This run uses the IHP SG13G2 PDK with a modified .lib file. The gates' delay, capacitance and power values were changed, so the results differ from those of the original IHP SG13G2. The other PDK files (.lef, .gds, wire RC) are unchanged.

[src/rtl/spi_opcode_responder.sv]
// SPI mode-0 slave: receives an opcode, returns the selected channel's max value on MISO.
// Define SPI_RESP_PARITY_EN to append an even-parity bit after the data LSB.
module spi_opcode_responder #(
  parameter int unsigned DATA_W   = 16,
  parameter int unsigned LOAD_DLY = 2
) (
  input  logic              clk,
  input  logic              reset,
  input  logic              sclk,
  input  logic              cs_n,
  input  logic              mosi,
  output logic              miso,
  output logic              miso_oe,
  input  logic [DATA_W-1:0] max_value,
  output logic [7:0]        op_code,
  output logic              tx_ready
);

`ifdef SPI_RESP_PARITY_EN
  localparam int unsigned FRAME_W = DATA_W + 1;
`else
  localparam int unsigned FRAME_W = DATA_W;
`endif
  localparam int unsigned CNT_W = $clog2(DATA_W + 2);
  localparam int unsigned DLY_W = (LOAD_DLY > 1) ? $clog2(LOAD_DLY) : 1;

  typedef enum logic [2:0] {
    S_IDLE,
    S_CMD,
    S_LOAD,
    S_DATA,
    S_DONE,
    S_DISCARD
  } state_t;

  state_t             state, state_nx;
  logic [1:0]         sclk_sync, cs_sync, mosi_sync;
  logic               sclk_d, cs_d;
  logic               sclk_rise, sclk_fall, cs_fall, cs_rise, mosi_bit;
  logic [6:0]         shift_in, shift_nx;
  logic [7:0]         op_rx, op_nx;
  logic [FRAME_W-1:0] tx_sr, tx_nx, frame_word;
  logic [CNT_W-1:0]   bit_cnt, cnt_nx;
  logic [DLY_W-1:0]   dly_cnt, dly_nx;
  logic               rdy_nx;

  // Synchronizers free-run through reset so a cs_n held low across reset never looks like a new falling edge.
  always_ff @(posedge clk) begin
    sclk_sync <= {sclk_sync[0], sclk};
    cs_sync   <= {cs_sync[0], cs_n};
    mosi_sync <= {mosi_sync[0], mosi};
    sclk_d    <= sclk_sync[1];
    cs_d      <= cs_sync[1];
  end

  assign sclk_rise = sclk_sync[1] & ~sclk_d;
  assign sclk_fall = ~sclk_sync[1] & sclk_d;
  assign cs_fall   = ~cs_sync[1] & cs_d;
  assign cs_rise   = cs_sync[1] & ~cs_d;
  assign mosi_bit  = mosi_sync[1];
  assign op_rx     = {shift_in, mosi_bit};

`ifdef SPI_RESP_PARITY_EN
  assign frame_word = {max_value, ^max_value};
`else
  assign frame_word = max_value;
`endif

  always_comb begin
    state_nx = state;
    shift_nx = shift_in;
    op_nx    = op_code;
    tx_nx    = tx_sr;
    cnt_nx   = bit_cnt;
    dly_nx   = dly_cnt;
    rdy_nx   = 1'b0;
    case (state)
      S_IDLE: begin
        op_nx = '0;
        if (cs_fall) begin
          cnt_nx   = '0;
          state_nx = S_CMD;
        end
      end
      S_CMD: begin
        if (sclk_rise) begin
          shift_nx = op_rx[6:0];
          cnt_nx   = bit_cnt + 1'b1;
          if (bit_cnt == CNT_W'(7)) begin
            op_nx    = op_rx;
            dly_nx   = '0;
            state_nx = (op_rx inside {8'h41, 8'h42, 8'h43, 8'h44}) ? S_LOAD : S_DISCARD;
          end
        end
      end
      S_LOAD: begin
        if (dly_cnt == DLY_W'(LOAD_DLY - 1)) begin
          tx_nx    = frame_word;
          cnt_nx   = '0;
          state_nx = S_DATA;
        end else begin
          dly_nx = dly_cnt + 1'b1;
        end
      end
      S_DATA: begin
        if (sclk_rise) begin
          cnt_nx = bit_cnt + 1'b1;
          if (bit_cnt == CNT_W'(FRAME_W - 1)) begin
            rdy_nx   = 1'b1;
            state_nx = S_DONE;
          end
        end else if (sclk_fall && bit_cnt != '0) begin
          // The opcode's trailing falling edge lands here before any data bit was sampled; keep the MSB.
          tx_nx = {tx_sr[FRAME_W-2:0], 1'b0};
        end
      end
      S_DONE, S_DISCARD: ;
      default: state_nx = S_IDLE;
    endcase
    if (cs_rise) begin
      state_nx = S_IDLE;
      op_nx    = '0;
      rdy_nx   = 1'b0;
    end
  end

  always_ff @(posedge clk) begin
    if (reset) begin
      state    <= S_IDLE;
      shift_in <= '0;
      op_code  <= '0;
      tx_sr    <= '0;
      bit_cnt  <= '0;
      dly_cnt  <= '0;
      tx_ready <= 1'b0;
      miso     <= 1'b0;
      miso_oe  <= 1'b0;
    end else begin
      state    <= state_nx;
      shift_in <= shift_nx;
      op_code  <= op_nx;
      tx_sr    <= tx_nx;
      bit_cnt  <= cnt_nx;
      dly_cnt  <= dly_nx;
      tx_ready <= rdy_nx;
      miso     <= (state == S_DATA) ? tx_sr[FRAME_W-1] : 1'b0;
      miso_oe  <= ~cs_sync[1];
    end
  end

endmodule

[config.mk]
export PLATFORM = ihp-sg13g2
export DESIGN_NAME = spi_opcode_responder
export DESIGN_NICKNAME = d
export VERILOG_FILES = /design/src/rtl/spi_opcode_responder.sv
export SDC_FILE = /design/constraint.sdc
export NUM_CORES = 1
export LEC_CHECK = 0
export BUFFER_PORTS_ARGS = -buffer_cell sg13g2_buf_2
export CORE_ASPECT_RATIO = 1.75
export CORE_MARGIN = 20
export CORE_UTILIZATION = 35
export CTS_BUF_LIST = sg13g2_buf_4 sg13g2_buf_8 sg13g2_buf_16
export CTS_CLUSTER_SIZE = 8
export DETAILED_ROUTE_END_ITERATION = 16
export LIB_FILES = /design/modified/sg13g2_stdcell_typ_1p20V_25C.lib
export SYNTH_ARGS = -nofsm -noshare
export SYNTH_HDL_FRONTEND = slang
export SYNTH_SLANG_ARGS = --single-unit
export TNS_END_PERCENT = 100
[constraint.sdc]
create_clock -name clk -period 3.61 [get_ports clk]
set_input_delay 0.722 -clock clk [delete_from_list [all_inputs] [get_ports clk]]
set_output_delay 0.722 -clock clk [all_outputs]
set_load 0.05 [all_outputs]
[ihp-sg13g2_excerpts/config.mk]
# Excerpt of ihp-sg13g2/config.mk
# The design's config.mk overrides what is set with ?=.
export DONT_USE_CELLS += \
sg13g2_lgcp_1 \
sg13g2_sighold \
sg13g2_slgcp_1 \
sg13g2_dfrbp_2
export IO_PLACER_V ?= Metal2
export IO_PLACER_H ?= Metal3
export CORE_MARGIN ?= 17.5
export PLACE_DENSITY ?= 0.65
export MIN_ROUTING_LAYER    ?= Metal2
export MAX_ROUTING_LAYER    ?= Metal5
[ihp-sg13g2_excerpts/tech.lef]
# Excerpt of ihp-sg13g2/lef/sg13g2_tech.lef
LAYER Metal2
  TYPE ROUTING ;
  DIRECTION VERTICAL ;
  PITCH 0.48 ;
  WIDTH 0.20 ;
END Metal2
LAYER Metal3
  TYPE ROUTING ;
  DIRECTION HORIZONTAL ;
  PITCH 0.42 ;
  WIDTH 0.20 ;
END Metal3
LAYER Metal4
  TYPE ROUTING ;
  DIRECTION VERTICAL ;
  PITCH 0.48 ;
  WIDTH 0.20 ;
END Metal4
LAYER Metal5
  TYPE ROUTING ;
  DIRECTION HORIZONTAL ;
  PITCH 0.42 ;
  WIDTH 0.20 ;
END Metal5
# Excerpt of ihp-sg13g2/lef/sg13g2_stdcell.lef
SITE CoreSite
  CLASS CORE ;
  SIZE 0.48 BY 3.78 ;
END CoreSite
[ihp-sg13g2_excerpts/setRC.tcl]
# Excerpt of ihp-sg13g2/setRC.tcl
# Resistance in kohm and capacitance in pF, per um of wire. Final timing uses extracted values instead.
set_layer_rc -layer Metal2 -resistance 2.53519E-03 -capacitance 1.69121E-04
set_layer_rc -layer Metal3 -resistance 1.54329E-03 -capacitance 1.82832E-04
set_layer_rc -layer Metal4 -resistance 6.31424E-04 -capacitance 1.66454E-04
set_layer_rc -layer Metal5 -resistance 6.84051E-04 -capacitance 8.57431E-05
set_wire_rc -signal -resistance 2.07259E-03 -capacitance 1.73072E-04
set_wire_rc -clock -resistance 2.48603E-03 -capacitance 1.44812E-04
[ihp-sg13g2_excerpts/modified/cells.lib]
/* modified .lib (not the original values) */
/* Excerpt of the modified library that the flow read. It holds, for a selection of cell families,
   the type with the most instances after synthesis of the first run. Some cells of the worst setup
   path after layout of the first run are included. Delay tables are given for some arcs of that
   path, cut to the rows and columns near its slews and loads. Of an arc's conditions, only those
   that set its delay on the path are kept. The other tables are samples, cut to their first index
   points. Other cells, attributes and tables are omitted. */
/* /design/modified/sg13g2_stdcell_typ_1p20V_25C.lib (modified) */
library (sg13g2_stdcell_typ_1p20V_25C) {
  delay_model : table_lookup;
  capacitive_load_unit (1,pf);
  leakage_power_unit : "1pW";
  time_unit : "1ns";
  voltage_unit : "1V";
  nom_voltage : 1.2;
  power_lut_template (POWER_7x7ds1) {
    variable_1 : input_transition_time;
    variable_2 : total_output_net_capacitance;
  }
  lu_table_template (TIMING_DELAY_7x7ds1) {
    variable_1 : input_net_transition;
    variable_2 : total_output_net_capacitance;
  }
  power_lut_template (passive_POWER_7x1ds1) {
    variable_1 : input_transition_time;
  }
  cell (sg13g2_a21o_1) {
    area : 12.7008;
    pin (X) {
      direction : "output";
      function : "((A1*A2)+B1)";
      timing () {
        related_pin : "A2";
        timing_sense : positive_unate;
        timing_type : combinational;
        when : "!B1";
        cell_rise (TIMING_DELAY_7x7ds1) {
          index_1 ("0.0186, 0.0966");
          index_2 ("0.001, 0.0234");
          values ( \
            "0.101629, 0.186334", \
            "0.141493, 0.226706" \
          );
        }
      }
    }
    pin (A1) {
      direction : "input";
      capacitance : 0.002473;
    }
    pin (A2) {
      direction : "input";
      capacitance : 0.00255468;
    }
    pin (B1) {
      direction : "input";
      capacitance : 0.00239478;
    }
  }
  cell (sg13g2_a21oi_1) {
    area : 9.072;
    cell_leakage_power : 251.849;
    pin (Y) {
      direction : "output";
      function : "!((A1*A2)+B1)";
    }
    pin (A1) {
      direction : "input";
      capacitance : 0.00274267;
    }
    pin (A2) {
      direction : "input";
      capacitance : 0.00277504;
    }
    pin (B1) {
      direction : "input";
      capacitance : 0.00261924;
    }
  }
  cell (sg13g2_and4_1) {
    area : 14.5152;
    cell_leakage_power : 299.261;
    pin (X) {
      direction : "output";
      function : "(A*B*C*D)";
      timing () {
        related_pin : "A";
        timing_sense : positive_unate;
        timing_type : combinational;
        cell_rise (TIMING_DELAY_7x7ds1) {
          index_1 ("0.0186, 0.0966, 0.174");
          index_2 ("0.001, 0.0234, 0.039");
          values ( \
            "0.0921642, 0.159286, 0.196197", \
            "0.116527, 0.184205, 0.221049", \
            "0.136424, 0.204845, 0.241935" \
          );
        }
      }
    }
    pin (A) {
      direction : "input";
      capacitance : 0.00272524;
    }
    pin (B) {
      direction : "input";
      capacitance : 0.00287016;
    }
    pin (C) {
      direction : "input";
      capacitance : 0.00286487;
    }
    pin (D) {
      direction : "input";
      capacitance : 0.00287402;
    }
  }
  cell (sg13g2_buf_1) {
    area : 7.2576;
    cell_leakage_power : 150.031;
    pin (X) {
      direction : "output";
      function : "A";
      timing () {
        related_pin : "A";
        timing_sense : positive_unate;
        timing_type : combinational;
        cell_rise (TIMING_DELAY_7x7ds1) {
          index_1 ("0.0186, 0.0966, 0.174, 0.3294, 0.6408");
          index_2 ("0.001, 0.0234, 0.039");
          values ( \
            "0.0690843, 0.160288, 0.220858", \
            "0.115334, 0.207427, 0.268096", \
            "0.144265, 0.237383, 0.297937", \
            "0.184742, 0.281759, 0.342199", \
            "0.239158, 0.346121, 0.406043" \
          );
        }
      }
    }
    pin (A) {
      direction : "input";
      capacitance : 0.00217285;
    }
  }
  cell (sg13g2_dfrbpq_1) {
    area : 48.9888;
    cell_leakage_power : 735.143;
    pin (Q) {
      direction : "output";
      function : "IQ";
      timing () {
        related_pin : "CLK";
        timing_sense : non_unate;
        timing_type : rising_edge;
        cell_rise (TIMING_DELAY_7x7ds1) {
          index_1 ("0.0186, 0.0966, 0.174");
          index_2 ("0.0234, 0.039, 0.0648");
          values ( \
            "0.212694, 0.254277, 0.323272", \
            "0.249314, 0.291009, 0.35966", \
            "0.27384, 0.315524, 0.384165" \
          );
        }
      }
    }
    pin (CLK) {
      direction : "input";
      capacitance : 0.00265889;
      internal_power () {
        rise_power (passive_POWER_7x1ds1) {
          index_1 ("0.0186, 0.0966");
          values ( \
            "0.0101631, 0.00980766" \
          );
        }
      }
    }
    pin (D) {
      direction : "input";
      capacitance : 0.00136284;
    }
    pin (RESET_B) {
      direction : "input";
      capacitance : 0.00488319;
    }
    ff (IQ,IQN) {
      clear : "RESET_B'";
      clocked_on : "CLK";
      next_state : "D";
    }
  }
  cell (sg13g2_inv_1) {
    area : 5.4432;
    cell_leakage_power : 83.7943;
    pin (Y) {
      direction : "output";
      function : "!(A)";
      timing () {
        related_pin : "A";
        timing_sense : negative_unate;
        timing_type : combinational;
        cell_fall (TIMING_DELAY_7x7ds1) {
          index_1 ("0.0966, 0.174, 0.3294");
          index_2 ("0.0234, 0.039");
          values ( \
            "0.140241, 0.185024", \
            "0.180755, 0.233445", \
            "0.24138, 0.30935" \
          );
        }
      }
    }
    pin (A) {
      direction : "input";
      capacitance : 0.00306817;
    }
  }
  cell (sg13g2_mux2_1) {
    area : 18.144;
    cell_leakage_power : 504.995;
    pin (X) {
      direction : "output";
      function : "(!S*A0)+(S*A1)";
      timing () {
        related_pin : "A0";
        timing_sense : positive_unate;
        timing_type : combinational;
        cell_rise (TIMING_DELAY_7x7ds1) {
          index_1 ("0.0186, 0.0966");
          index_2 ("0.001, 0.0234, 0.039");
          values ( \
            "0.109645, 0.207655, 0.269261", \
            "0.158932, 0.257404, 0.319144" \
          );
        }
      }
      internal_power () {
        related_pin : "S";
        rise_power (POWER_7x7ds1) {
          index_1 ("0.0186, 0.0966");
          index_2 ("0.001, 0.0234");
          values ( \
            "0.00735218, 0.00766047", \
            "0.0072782, 0.00757085" \
          );
        }
      }
    }
    pin (A0) {
      direction : "input";
      capacitance : 0.00291958;
    }
    pin (A1) {
      direction : "input";
      capacitance : 0.00302884;
    }
    pin (S) {
      direction : "input";
      capacitance : 0.00530283;
    }
  }
  cell (sg13g2_nand2_1) {
    area : 7.2576;
    cell_leakage_power : 96.6823;
    pin (Y) {
      direction : "output";
      function : "!(A*B)";
      timing () {
        related_pin : "B";
        timing_sense : negative_unate;
        timing_type : combinational;
        cell_rise (TIMING_DELAY_7x7ds1) {
          index_1 ("0.0186, 0.0966, 0.174, 0.3294");
          index_2 ("0.001, 0.0234");
          values ( \
            "0.0333637, 0.113699", \
            "0.0658181, 0.168176", \
            "0.0830818, 0.211806", \
            "0.105905, 0.280162" \
          );
        }
      }
    }
    pin (A) {
      direction : "input";
      capacitance : 0.00279935;
    }
    pin (B) {
      direction : "input";
      capacitance : 0.00288878;
    }
  }
  cell (sg13g2_nor2_1) {
    area : 7.2576;
    cell_leakage_power : 128.531;
    pin (Y) {
      direction : "output";
      function : "!(A+B)";
      timing () {
        related_pin : "A";
        timing_sense : negative_unate;
        timing_type : combinational;
        cell_fall (TIMING_DELAY_7x7ds1) {
          index_1 ("0.174, 0.3294, 0.6408");
          index_2 ("0.001, 0.0234, 0.039");
          values ( \
            "0.0625221, 0.149126, 0.189928", \
            "0.0814894, 0.199327, 0.251284", \
            "0.10709, 0.273148, 0.343823" \
          );
        }
      }
      internal_power () {
        related_pin : "B";
        rise_power (POWER_7x7ds1) {
          index_1 ("0.0186, 0.0966");
          index_2 ("0.001, 0.0234, 0.039");
          values ( \
            "0.0021685, 0.0025741, 0.00257653", \
            "0.00208752, 0.0023282, 0.00236268" \
          );
        }
      }
    }
    pin (A) {
      direction : "input";
      capacitance : 0.00307109;
    }
    pin (B) {
      direction : "input";
      capacitance : 0.00294825;
    }
  }
  cell (sg13g2_o21ai_1) {
    area : 9.072;
    cell_leakage_power : 151.968;
    pin (Y) {
      direction : "output";
      function : "!((A1+A2)*B1)";
      timing () {
        related_pin : "A1";
        timing_sense : negative_unate;
        timing_type : combinational;
        cell_rise (TIMING_DELAY_7x7ds1) {
          index_1 ("0.0186, 0.0966, 0.174");
          index_2 ("0.001, 0.0234");
          values ( \
            "0.0929097, 0.310842", \
            "0.132534, 0.355884", \
            "0.158299, 0.394433" \
          );
        }
      }
    }
    pin (A1) {
      direction : "input";
      capacitance : 0.003911;
    }
    pin (A2) {
      direction : "input";
      capacitance : 0.0038751;
    }
    pin (B1) {
      direction : "input";
      capacitance : 0.00372317;
    }
  }
  cell (sg13g2_or2_1) {
    area : 9.072;
    cell_leakage_power : 160.853;
    pin (X) {
      direction : "output";
      function : "(A+B)";
      timing () {
        related_pin : "A";
        timing_sense : positive_unate;
        timing_type : combinational;
        cell_rise (TIMING_DELAY_7x7ds1) {
          index_1 ("0.0186, 0.0966");
          index_2 ("0.001, 0.0234, 0.039");
          values ( \
            "0.0569304, 0.123564, 0.167432", \
            "0.0944657, 0.161628, 0.205549" \
          );
        }
      }
    }
    pin (A) {
      direction : "input";
      capacitance : 0.00311063;
    }
    pin (B) {
      direction : "input";
      capacitance : 0.00289437;
    }
  }
  cell (sg13g2_tiehi) {
    area : 7.2576;
    cell_leakage_power : 71.4213;
    pin (L_HI) {
      direction : "output";
      function : "1";
    }
  }
  cell (sg13g2_xnor2_1) {
    area : 14.5152;
    cell_leakage_power : 231.773;
    pin (Y) {
      direction : "output";
      function : "!(A^B)";
      timing () {
        related_pin : "A";
        timing_sense : non_unate;
        timing_type : combinational;
        cell_rise (TIMING_DELAY_7x7ds1) {
          index_1 ("0.0186, 0.0966");
          index_2 ("0.001, 0.0234");
          values ( \
            "0.0750666, 0.257253", \
            "0.113074, 0.301645" \
          );
        }
      }
    }
    pin (A) {
      direction : "input";
      capacitance : 0.00567801;
    }
    pin (B) {
      direction : "input";
      capacitance : 0.00513919;
    }
  }
}
Results with the modified .lib:
Use of the excerpt's cells after synthesis of the first run
{ "synth_cells_by_type": {"columns": ["cell_type", "count", "total_area_um2"], "rows": [
  ["dfrbpq_1", 51, 2498.4],
  ["nor2_1", 40, 290.3],
  ["mux2_1", 23, 417.3],
  ["o21ai_1", 17, 154.2],
  ["nand2_1", 16, 116.1],
  ["inv_1", 13, 70.8],
  ["a21oi_1", 11, 99.8],
  ["buf_1", 6, 43.5],
  ["a21o_1", 4, 50.8],
  ["xnor2_1", 2, 29.0],
  ["or2_1", 2, 18.1],
  ["and4_1", 1, 14.5],
  ["tiehi", 1, 7.3],
  ["other types (17)", 67, 720.2],
  ["all cells", 254, 4530.5]
]} }

Worst setup path after layout of the first run, arc by arc
Loads are pin plus wire capacitance. Wire resistance can move a delay away from a plain table lookup.
{ "layout_launch": {"path_type": "register to register", "launch_clock_arrival_ns": 0.2518} }
{ "layout_path_arcs": {"columns": ["cell_type", "arc", "edges", "wire_delay_in_ns", "in_slew_ns", "fanout", "load_pF", "arc_delay_ns", "t_out_ns"], "rows": [
  ["dfrbpq_1", "CLK->Q", "rise->rise", 0.0000, 0.0433, 7, 0.0333, 0.2506, 0.5024],
  ["buf_1", "A->X", "rise->rise", 0.0003, 0.1348, 8, 0.0355, 0.2689, 0.7715],
  ["inv_1", "A->Y", "rise->fall", 0.0005, 0.2093, 6, 0.0250, 0.2000, 0.9720],
  ["nand2_1", "B->Y", "fall->rise", 0.0001, 0.1410, 2, 0.0099, 0.1222, 1.0944],
  ["a21o_1", "A2->X", "rise->rise", 0.0001, 0.0912, 2, 0.0068, 0.1607, 1.2551],
  ["buf_1", "A->X", "rise->rise", 0.0001, 0.0508, 8, 0.0348, 0.2235, 1.4786],
  ["buf_1", "A->X", "rise->rise", 0.0003, 0.2045, 8, 0.0362, 0.2954, 1.7744],
  ["nor2_1", "A->Y", "rise->fall", 0.0002, 0.2136, 1, 0.0034, 0.0774, 1.8519],
  ["nor3_1", "C->Y", "fall->rise", 0.0000, 0.0514, 1, 0.0065, 0.1085, 1.9604]
]} }
{ "layout_capture": {"arrival_ns": 1.9605, "required_ns": 3.7239, "path_slack_ns": 1.7634} }

Results with the modified .lib:
==> impl_metrics.toml, run 1 <==
[critical_path]
end_kind = "flip-flop"
critPathLaunchType = "flip-flop"
cp_max_fo = 8
critPathCapture = "tx_sr[8]$_SDFFE_PP0P_"
critPathMaxStageDelay_ns = 0.30
r2r_cells = 8
slowest_stage = "buf_1"
path_cells = "buf_1 -> inv_1 -> nand2_1 -> a21o_1 -> buf_1 -> buf_1 -> nor2_1 -> nor3_1"
crit_top_cell = "buf_1"
critPathKind = "flip-flop to flip-flop"
rrSetupSlack_ns = 1.76
crit_start = "state[0]$_SDFFE_PP0P_"
crit_required_ns = 3.72
regToRegEndpoint = "tx_sr[8]$_SDFFE_PP0P_"
timing.rr.start = "state[0]$_SDFFE_PP0P_"
arrival_ns = 1.96

[die]
placement_rows = 39
taps = 0
coreArea_um2 = 12600
dieArea_um2 = 24000
die_width_um = 126
io_pins = 32
start_util_pct = 36.0
die_h_um = 191

[yosys]
synth_seq_cells = 51
post_synth.cell_area_avg_um2 = 17.8
netlist_area_um2 = 4530
synth.distinct_cells = 30
yosysSeqAreaShare_pct = 55.1
synth_ff_type = "dfrbpq_1"
synthCells = 254
yosys_warnings = 1

[global_route]
grt_start_max_net_pins = 9
track_usage_pct = 4.56
grt-ovfl-total = 0
grt_first_pass_wirelength_mm = 12.1
grt_pass1_vias = 2007
grt_antenna_before_repair = 0

[detailed_routing]
num_vias = 1933
ant_nets = 0
dr_wl_metal3_mm = 2.89
top_layer_used = "Metal4"
drc = 0
wl_metal4_um = 221
metal2Wirelength_mm = 4.34
first_pass_iters = 4
drt-initial-drc-count = 100
vias_per_cell = 5.52
wl_per_cell_um = 21.3
wirelength_mm = 7.45

[clock_network]
clk_path_buf_depth = 2
numCtsBuffers = 9
clock_latency_ns = 0.25
cts_tree = "done"
ctsResizeCount = 0
cts_root_buf = "buf_8"
clkSinkCount = 51
cts_setup_buffers = 0
clk_pin_slew_ns = 0.04
hold_buffers = 0
htreeDepth = 3

[sta]
slew_violations = 0
drv_fanout = 0
rsz0062_at_grt = "false"
setup_viol = 0
worst_pin_slew_ns = 0.380
tns_ns = 0
fmax_mhz = 542
period_share_pct = 51.2
slew_headroom_pct = 84.8
min_period_ns = 1.85
whs_ns = 0.184
hold_viol = 0
skew_ns = 0.00524

[placement]
place_congestion = 0.474
io_buffer_count = 31
hpwl_mm = 5.69

[power]
p_leak_nw = 590
powerDensity_nw_per_um2 = 188
ir_drop_uv = 1350

[finish]
final_nets = 368
drive_above_1_share_pct = 13.1
num_antenna_cells = 0
fillCellCount = 801
synthToLayoutAreaGrowth_pct = 18.5

[job]
drv_cap = 0

[run_status]
status = "complete, no violations"

[hold_path]
hold_path_class = "flip-flop to flip-flop"
-- cells by family after synthesis --
family | after synthesis | synth area share, %
DFF | 51 | 55.1
and+or+nand+nor | 114 | 22.1
muxes | 23 | 9.21
xor gates and xnor gates | 2 | 0.641
AOI/OAI and AO/OA | 36 | 7.85
other | 1 | 0.160
buffers and inverters | 27 | 4.93
-- power breakdown --
part / total, mW / switching (mW) / internal, mW
Sequential: 0.706 / 0.00298 / 0.703
Combinational: 0.0414 / 0.0253 / 0.0161
Clock: 0.262 / 0.138 / 0.123
Total: 1.01 / 0.167 / 0.842
-- cell usage in the layout (no fill, tap or decap), types with 3 or more instances in the layout --
master and count:
nand3_1 7, o21ai_1 17, nor2b_1 9, nand2b_1 4
dfrbpq_1 51, nor3_1 19, buf_8 9, a21o_1 4
nand3b_1 3, a21oi_1 11, nor2_1 40, inv_1 18
nand4_1 3, buf_2 31, buf_1 15, nor4_1 4
nand2_1 16, mux2_1 23, tiehi 51
-- worst max-delay path: cells and delay by family, from the launching register on --
family                 cells  cell delay (ns)
buffers and inverters      4             0.99
AOI/OAI and AO/OA          1             0.16
DFF                        1             0.25
and+or+nand+nor            3             0.31
-- routing by layer --
layer,vias up,global-route usage [%]
Metal1,1044,-
Metal3,41,6.32
Metal5,-,0
Metal2,848,12.7
Metal4,0,0
-- worst min path at each step --
stage	from	endpoint	slack [ns]	cells after the start
finish	mosi_sync[0]$_DFF_P_	mosi_sync[1]$_DFF_P_	0.18	0
global route	mosi_sync[0]$_DFF_P_	mosi_sync[1]$_DFF_P_	0.19	0
CTS	mosi_sync[0]$_DFF_P_	mosi_sync[1]$_DFF_P_	0.18	0
detailed placement	mosi_sync[0]$_DFF_P_	mosi_sync[1]$_DFF_P_	0.18	0
global placement	mosi_sync[0]$_DFF_P_	mosi_sync[1]$_DFF_P_	0.18	0
floorplan	cs_sync[0]$_DFF_P_	cs_sync[1]$_DFF_P_	0.18	0
-- Yosys cell counts (6+ instances only) --
cell type,instances,area share [%]
a21oi_1,11,2.2
nor2_1,40,6.4
buf_1,6,0.96
dfrbpq_1,51,55
nand2_1,16,2.6
nor2b_1,9,1.8
mux2_1,23,9.2
o21ai_1,17,3.4
nand3_1,7,1.4
nor3_1,19,3.8
inv_1,13,1.6
-- flip-flops by register name, summed over array words and instances (netlist names) --
register	count
bit_cnt	5
cs_d	1
cs_sync	2
dly_cnt	1
miso	1
miso_oe	1
mosi_sync	2
op_code	8
sclk_d	1
sclk_sync	2
shift_in	7
state	3
tx_ready	1
tx_sr	16
-- metrics by stage --
stage	cells	worst slack (ns)	instance area [µm²]	utilization, %	power (mW)
2_1_floorplan	304	2.07	4890	-	0.745
6_report	350	1.76	5370	42.6	1.01
4_1_cts	350	1.74	5370	42.6	1.02
3_3_place_gp	336	1.82	5130	40.7	0.757
5_1_grt	350	1.59	5370	42.6	1.04
3_5_place_dp	336	1.82	5130	40.7	0.757
-- layout make-up --
type	instances	area [µm²]	share of cell area, %
Multi-Input combinational cell	175	1800	33.5
Timing Repair Buffer	46	390	7.26
Sequential cell	51	2500	46.5
Inverter	13	70.8	1.32
Tie cell	51	370	6.89
Clock inverter	5	27.2	0.507
Clock buffer	9	212	3.95
Note: power is estimated with default switching activity, not from simulation.
==> inputs of run 2 (changes only) <==
--- a/config.mk
+++ b/config.mk
@@ -5,6 +5,7 @@
 export SDC_FILE = /design/constraint.sdc
 export NUM_CORES = 1
 export LEC_CHECK = 0
+export ABC_AREA = 1
 export BUFFER_PORTS_ARGS = -buffer_cell sg13g2_buf_2
 export CORE_ASPECT_RATIO = 1.75
 export CORE_MARGIN = 20
==> constraint.sdc (replaced) <==
create_clock -name clk -period 1.7 [get_ports clk]
set_input_delay 0.34 -clock clk [delete_from_list [all_inputs] [get_ports clk]]
set_output_delay 0.34 -clock clk [all_outputs]
set_load 0.05 [all_outputs]
Results with the modified .lib:
==> run 2 against run 1 <==
Compared with the run above: combinational power grew to 4.3 times the previous value; die area is 4.4% higher; cell count is 16% higher; first-iteration DRC count is 42% lower; worst setup slack worse by 1.5 ns; final area is 5.2% higher; power is 120% higher; hold slack better by 0.0035 ns; highest routed layer unchanged.
==> impl_metrics.toml, run 2 <==
[sta]
hold_viol = 0
setup_viol = 0
rsz0062_at_grt = "false"
fmax_mhz = 699
worst_pin_slew_ns = 0.360
slew_violations = 0
min_period_ns = 1.43
tns_ns = 0
drv_fanout = 0
setup_slack_ns = 0.268
skew_ns = 0.00377
slew_headroom_pct = 85.7
period_share_pct = 84.2

[yosys]
yosys_warnings = 1
synth.distinct_cells = 22
yosys.cell_count.top_type = "nor2_1"
synth_commonest_cells = "nor2_1, dfrbpq_1, nor2b_1, a21oi_1, nor3_1"
synthCells = 305
yosys-top-cells-area = "dfrbpq_1, nor2_1, nor3_2"
yosysSeqAreaShare_pct = 52.0
synth_seq_cells = 51
synth_ff_type = "dfrbpq_1"
netlist_area_um2 = 4800
yosys.area.top_type = "dfrbpq_1"
yosys.area.top_type_share_pct = 52.0
post_synth.cell_area_avg_um2 = 15.8

[clock_network]
hold_buffers = 0
numCtsBuffers = 9
cts_root_buf = "buf_8"
ctsResizeCount = 0
clkSinkCount = 51
clk_path_buf_depth = 2
htreeDepth = 3
cts_tree = "done"
cts_setup_buffers = 0
clock_latency_ns = 0.26
clk_pin_slew_ns = 0.04

[critical_path]
path_cells = "nor2_2 -> nand2_2 -> nor2b_2 -> nor2_1 -> nand2_1 -> nor2_2 -> buf_2 -> buf_1 -> nor2_1 -> nor3_2"
critPathLaunchType = "flip-flop"
r2r_cells = 10
cp_num_buf_inv = 2
critPathMaxStageDelay_ns = 0.25
cp.depth = 10
critPathKind = "flip-flop to flip-flop"
end_kind = "flip-flop"
cp_top_family = "simple AND/OR/NAND/NOR gates"
cp_max_fo = 8
slowest_stage = "dfrbpq_1"
crit_required_ns = 1.84
crit_start = "state[2]$_SDFFE_PP0P_"
arrival_ns = 1.57
timing.rr.start = "state[2]$_SDFFE_PP0P_"

[global_route]
track_usage_pct = 4.48
grt_first_pass_wirelength_mm = 12.3
grt_antenna_before_repair = 0
grt_pass1_vias = 2057
grt-ovfl-total = 0
grt_start_max_net_pins = 9

[power]
p_sw_share_pct = 18.8
ir_drop_uv = 2540
power_frac_clock_pct = 24.4
power_frac_comb_pct = 7.8
netSwitchingPower_mw = 0.426
powerDensity_nw_per_um2 = 400
seq_power_share_pct = 67.8
p_leak_nw = 632
internal-power_mw = 1.83

[job]
drv_cap = 0

[detailed_routing]
ant_nets = 0
wl_per_cell_um = 18.5
drt-initial-drc-count = 58
vias_per_cell = 4.95
drc = 0
num_vias = 2008
first_pass_iters = 6
wirelength_mm = 7.50

[finish]
layout_commonest_cell = "nor2_1"
synthToLayoutAreaGrowth_pct = 17.6
num_antenna_cells = 0
seq_area_um2 = 2500
final_cell_mix = "nor2_1, dfrbpq_1, tiehi"
multiInputGateArea_um2 = 2010
fillCellCount = 850
final_nets = 424
max_flop_register = "tx_sr"
largest_reg_flops = 16
utilization_pct = 42.3
reg.largest.list = "tx_sr: 16 flops, op_code: 8 flops, shift_in: 7 flops"
drive_above_1_share_pct = 19.2

[placement]
dp_slack_ns = 0.284
place_congestion = 0.502
io_buffer_count = 31
hpwl_mm = 6.07

[die]
coreArea_um2 = 13400
taps = 0
start_util_pct = 36.0
placement_rows = 40
dieArea_um2 = 25100
die_h_um = 195
io_pins = 32
die_width_um = 129

[run_status]
status = "complete, no violations"

[hold_path]
hp-start = "cs_sync[0]$_DFF_P_"
hold_path_class = "flip-flop to flip-flop"
whs_path_depth = 0
run 2: path summary, 6_finish.rpt:
path	to	slack, ns
hold / removal	cs_sync[1]$_DFF_P_	0.19
hold reg to reg	cs_sync[1]$_DFF_P_	0.19
setup reg to reg	tx_sr[6]$_SDFFE_PP0P_	0.27
setup / recovery	tx_sr[6]$_SDFFE_PP0P_	0.27
run 2: cell type report:
| class | count | area share (%) |
|---|---|---|
| timing repair buffer | 47 | 7.06 |
| clock buffer | 9 | 3.76 |
| multi-input combinational | 220 | 35.5 |
| clock inverter | 5 | 0.482 |
| sequential | 51 | 44.2 |
| inverter | 23 | 2.38 |
| tie | 51 | 6.55 |
run 2: power by group through the flow:
stage                     registers, mW  clock network (mW)  logic [mW]
after detailed placement           1.55                   0       0.176
after floorplan                    1.55                   0       0.126
after global routing               1.53               0.624       0.203
after CTS                          1.53               0.584       0.177
after global placement             1.55                   0       0.174
final                              1.53               0.552       0.176
run 2: worst register-to-register path, stage delays in order, from the launching register on:
cell      delay [ns]
dfrbpq_1        0.25
nor2_2          0.10
nand2_2         0.07
nor2b_2         0.05
nor2_1          0.05
nand2_1         0.09
nor2_2          0.14
buf_2           0.18
buf_1           0.22
nor2_1          0.08
nor3_2          0.08
run 2: per-stage QoR:
step	power, mW	std cells	instance area, µm²	hold WS, ns
6_report	2.26	406	5650	0.188
5_1_grt	2.36	406	5650	0.159
4_1_cts	2.29	406	5650	0.170
3_5_place_dp	1.73	392	5410	0.176
3_3_place_gp	1.72	392	5410	0.177
2_1_floorplan	1.68	355	5170	0.176
run 2: layer usage:
layer / track usage (%) / wire, µm
Metal2: 12.5 / 4600
Metal3: 5.93 / 2670
Metal4: 0.198 / 238
Metal5: 0 / 0
run 2: cells by family after synthesis:
kind of cell	Yosys count	synth area share, %
other cells	1	0.151
xor+xnor	1	0.302
flops	51	52.0
simple gates	194	36.6
buf+inv	33	6.04
compound gates	25	4.91
==> inputs of run 3 (changes only) <==
--- a/config.mk
+++ b/config.mk
@@ -5,7 +5,7 @@
 export SDC_FILE = /design/constraint.sdc
 export NUM_CORES = 1
 export LEC_CHECK = 0
-export ABC_AREA = 1
+export ABC_AREA = 0
 export BUFFER_PORTS_ARGS = -buffer_cell sg13g2_buf_2
 export CORE_ASPECT_RATIO = 1.75
 export CORE_MARGIN = 20
==> constraint.sdc (replaced) <==
create_clock -name clk -period 1.2 [get_ports clk]
set_input_delay 0.24 -clock clk [delete_from_list [all_inputs] [get_ports clk]]
set_output_delay 0.24 -clock clk [all_outputs]
set_load 0.05 [all_outputs]
Results with the modified .lib:
==> run 3 against run 2 <==
Compared with the run above: the run now ends with negative setup slack unresolved; die area is 4.2% lower; critical path depth is 4 lower; cell count is 5.2% lower; power is 35% higher; hold slack worse by 0.096 ns; wire length is 10% higher; register-to-register slack worse by 0.34 ns; clock skew is 0.0013 ns lower; clock-buffer cell count stayed put; maximum frequency is 13% higher; sequential cell count stayed put.
==> impl_metrics.toml, run 3 (synthesis gave the netlist of run 1 again) <==
[detailed_routing]
wl_per_cell_um = 21.4
dr_wl_metal3_mm = 2.91
wl_metal4_um = 436
num_vias = 2057
drt-initial-drc-count = 79
wirelength_mm = 8.26
vias_per_cell = 5.34
first_pass_iters = 4
drc = 0
ant_nets = 0
metal2Wirelength_mm = 4.91

[sta]
slew_violations = 0
tns_ns = -0.263
rsz0062_at_grt = "true"
hold_viol = 0
fmax_mhz = 788
slew_headroom_pct = 89.0
worst_pin_slew_ns = 0.277
setup_viol = 11
period_share_pct = 106
skew_ns = 0.00247
min_period_ns = 1.27
setup_slack_ns = -0.0686
whs_ns = 0.0921
drv_fanout = 0

[die]
die_h_um = 191
coreArea_um2 = 12600
dieArea_um2 = 24000
placement_rows = 39
taps = 0
io_pins = 32
die_width_um = 126
start_util_pct = 36.0

[global_route]
grt_pass1_vias = 2096
grt_first_pass_wirelength_mm = 13.2
grt_antenna_before_repair = 0
grt_start_max_net_pins = 9
grt-ovfl-total = 0
track_usage_pct = 5.03

[clock_network]
cts_tree = "done"
clkSinkCount = 51
clock_latency_ns = 0.25
hold_buffers = 0
htreeDepth = 3
cts_root_buf = "buf_8"
numCtsBuffers = 9
clk_path_buf_depth = 2
clk_pin_slew_ns = 0.04

[critical_path]
cp_max_fo = 3
slowest_stage = "dfrbpq_1"
critPathKind = "flip-flop to flip-flop"
crit_required_ns = 1.33
critPathLaunchType = "flip-flop"
end_kind = "flip-flop"
arrival_ns = 1.40
critPathMaxStageDelay_ns = 0.19
path_cells = "nand3_1 -> buf_2 -> nor4_2 -> a221oi_1 -> or3_1 -> o21ai_1"

[finish]
layout_commonest_cell = "tiehi"
final_cell_mix = "tiehi, dfrbpq_1, buf_2"
synthToLayoutAreaGrowth_pct = 28.7
multiInputGateArea_um2 = 1870
seq_area_um2 = 2510
drive_above_1_share_pct = 21.6
num_antenna_cells = 0
final_nets = 403
fillCellCount = 787
finalNonFillerCells = 385
largest_reg_flops = 16
reg.largest.list = "tx_sr: 16 flops, op_code: 8 flops, shift_in: 7 flops"
final_area_um2 = 5830
max_flop_register = "tx_sr"
utilization_pct = 46.3

[run_status]
status = "finished with violations"
violations = "negative setup slack"

[job]
drv_cap = 0

[power]
powerDensity_nw_per_um2 = 523
power_mw = 3.05
p_leak_nw = 565
ir_drop_uv = 13600

[placement]
placed_area_um2 = 5450
dp.cells = 366
hpwl_mm = 6.47
place_congestion = 0.503
io_buffer_count = 31
dp_slack_ns = -0.0628

[hold_path]
hold_path_class = "input pin to flip-flop"
==> run 3: path summary, 6_finish.rpt <==
kind,startpoint,endpoint,slack [ns],depth (start not counted)
worst max-delay path,bit_cnt[1]$_SDFFE_PP0P_,state[0]$_SDFFE_PP0P_,-0.07,6
worst min register to register,sclk_sync[0]$_DFF_P_,sclk_sync[1]$_DFF_P_,0.19,0
worst max register to register,bit_cnt[1]$_SDFFE_PP0P_,state[0]$_SDFFE_PP0P_,-0.07,6
worst min-delay path,mosi,mosi_sync[0]$_DFF_P_,0.09,1
==> run 3: power by group <==
part	internal [mW]	switching [mW]
Clock	0.370	0.408
Combinational	0.0569	0.0866
Sequential	2.12	0.00727
Total	2.55	0.502
==> run 3: final cells by class <==
| type | count | area share (%) |
|---|---|---|
| Tie cell | 51 | 6.35 |
| Clock inverter | 5 | 0.467 |
| Timing Repair Buffer | 81 | 13.3 |
| Clock buffer | 9 | 3.64 |
| Multi-Input combinational cell | 175 | 32.1 |
| Inverter | 13 | 1.21 |
| Sequential cell | 51 | 43.0 |
==> run 3: timing repair <==
| item | in CTS | in global routing |
|---|---|---|
| setup buffers | 2 | 3 |
| gates resized for setup | 8 | 20 |
| pin swaps | 5 | 16 |
| endpoints found under the setup margin | 36 | 40 |
| cloned | 0 | 0 |
==> run 3: routing by layer <==
layer | global-route usage, % | vias to the layer above | share of wire (%)
Metal4 | 0.371 | 2 | 5.3
Metal5 | 0 | - | 0.012
Metal1 | - | 1119 | -
Metal2 | 14.5 | 876 | 59
Metal3 | 6.29 | 60 | 35
==> run 3: worst max-delay path: cells and delay by family (launching register included) <==
kind | cells | cell delay [ns]
AOI/OAI and AO/OA | 2 | 0.29
DFF | 1 | 0.19
buffers and inverters | 1 | 0.18
and+or+nand+nor | 3 | 0.48
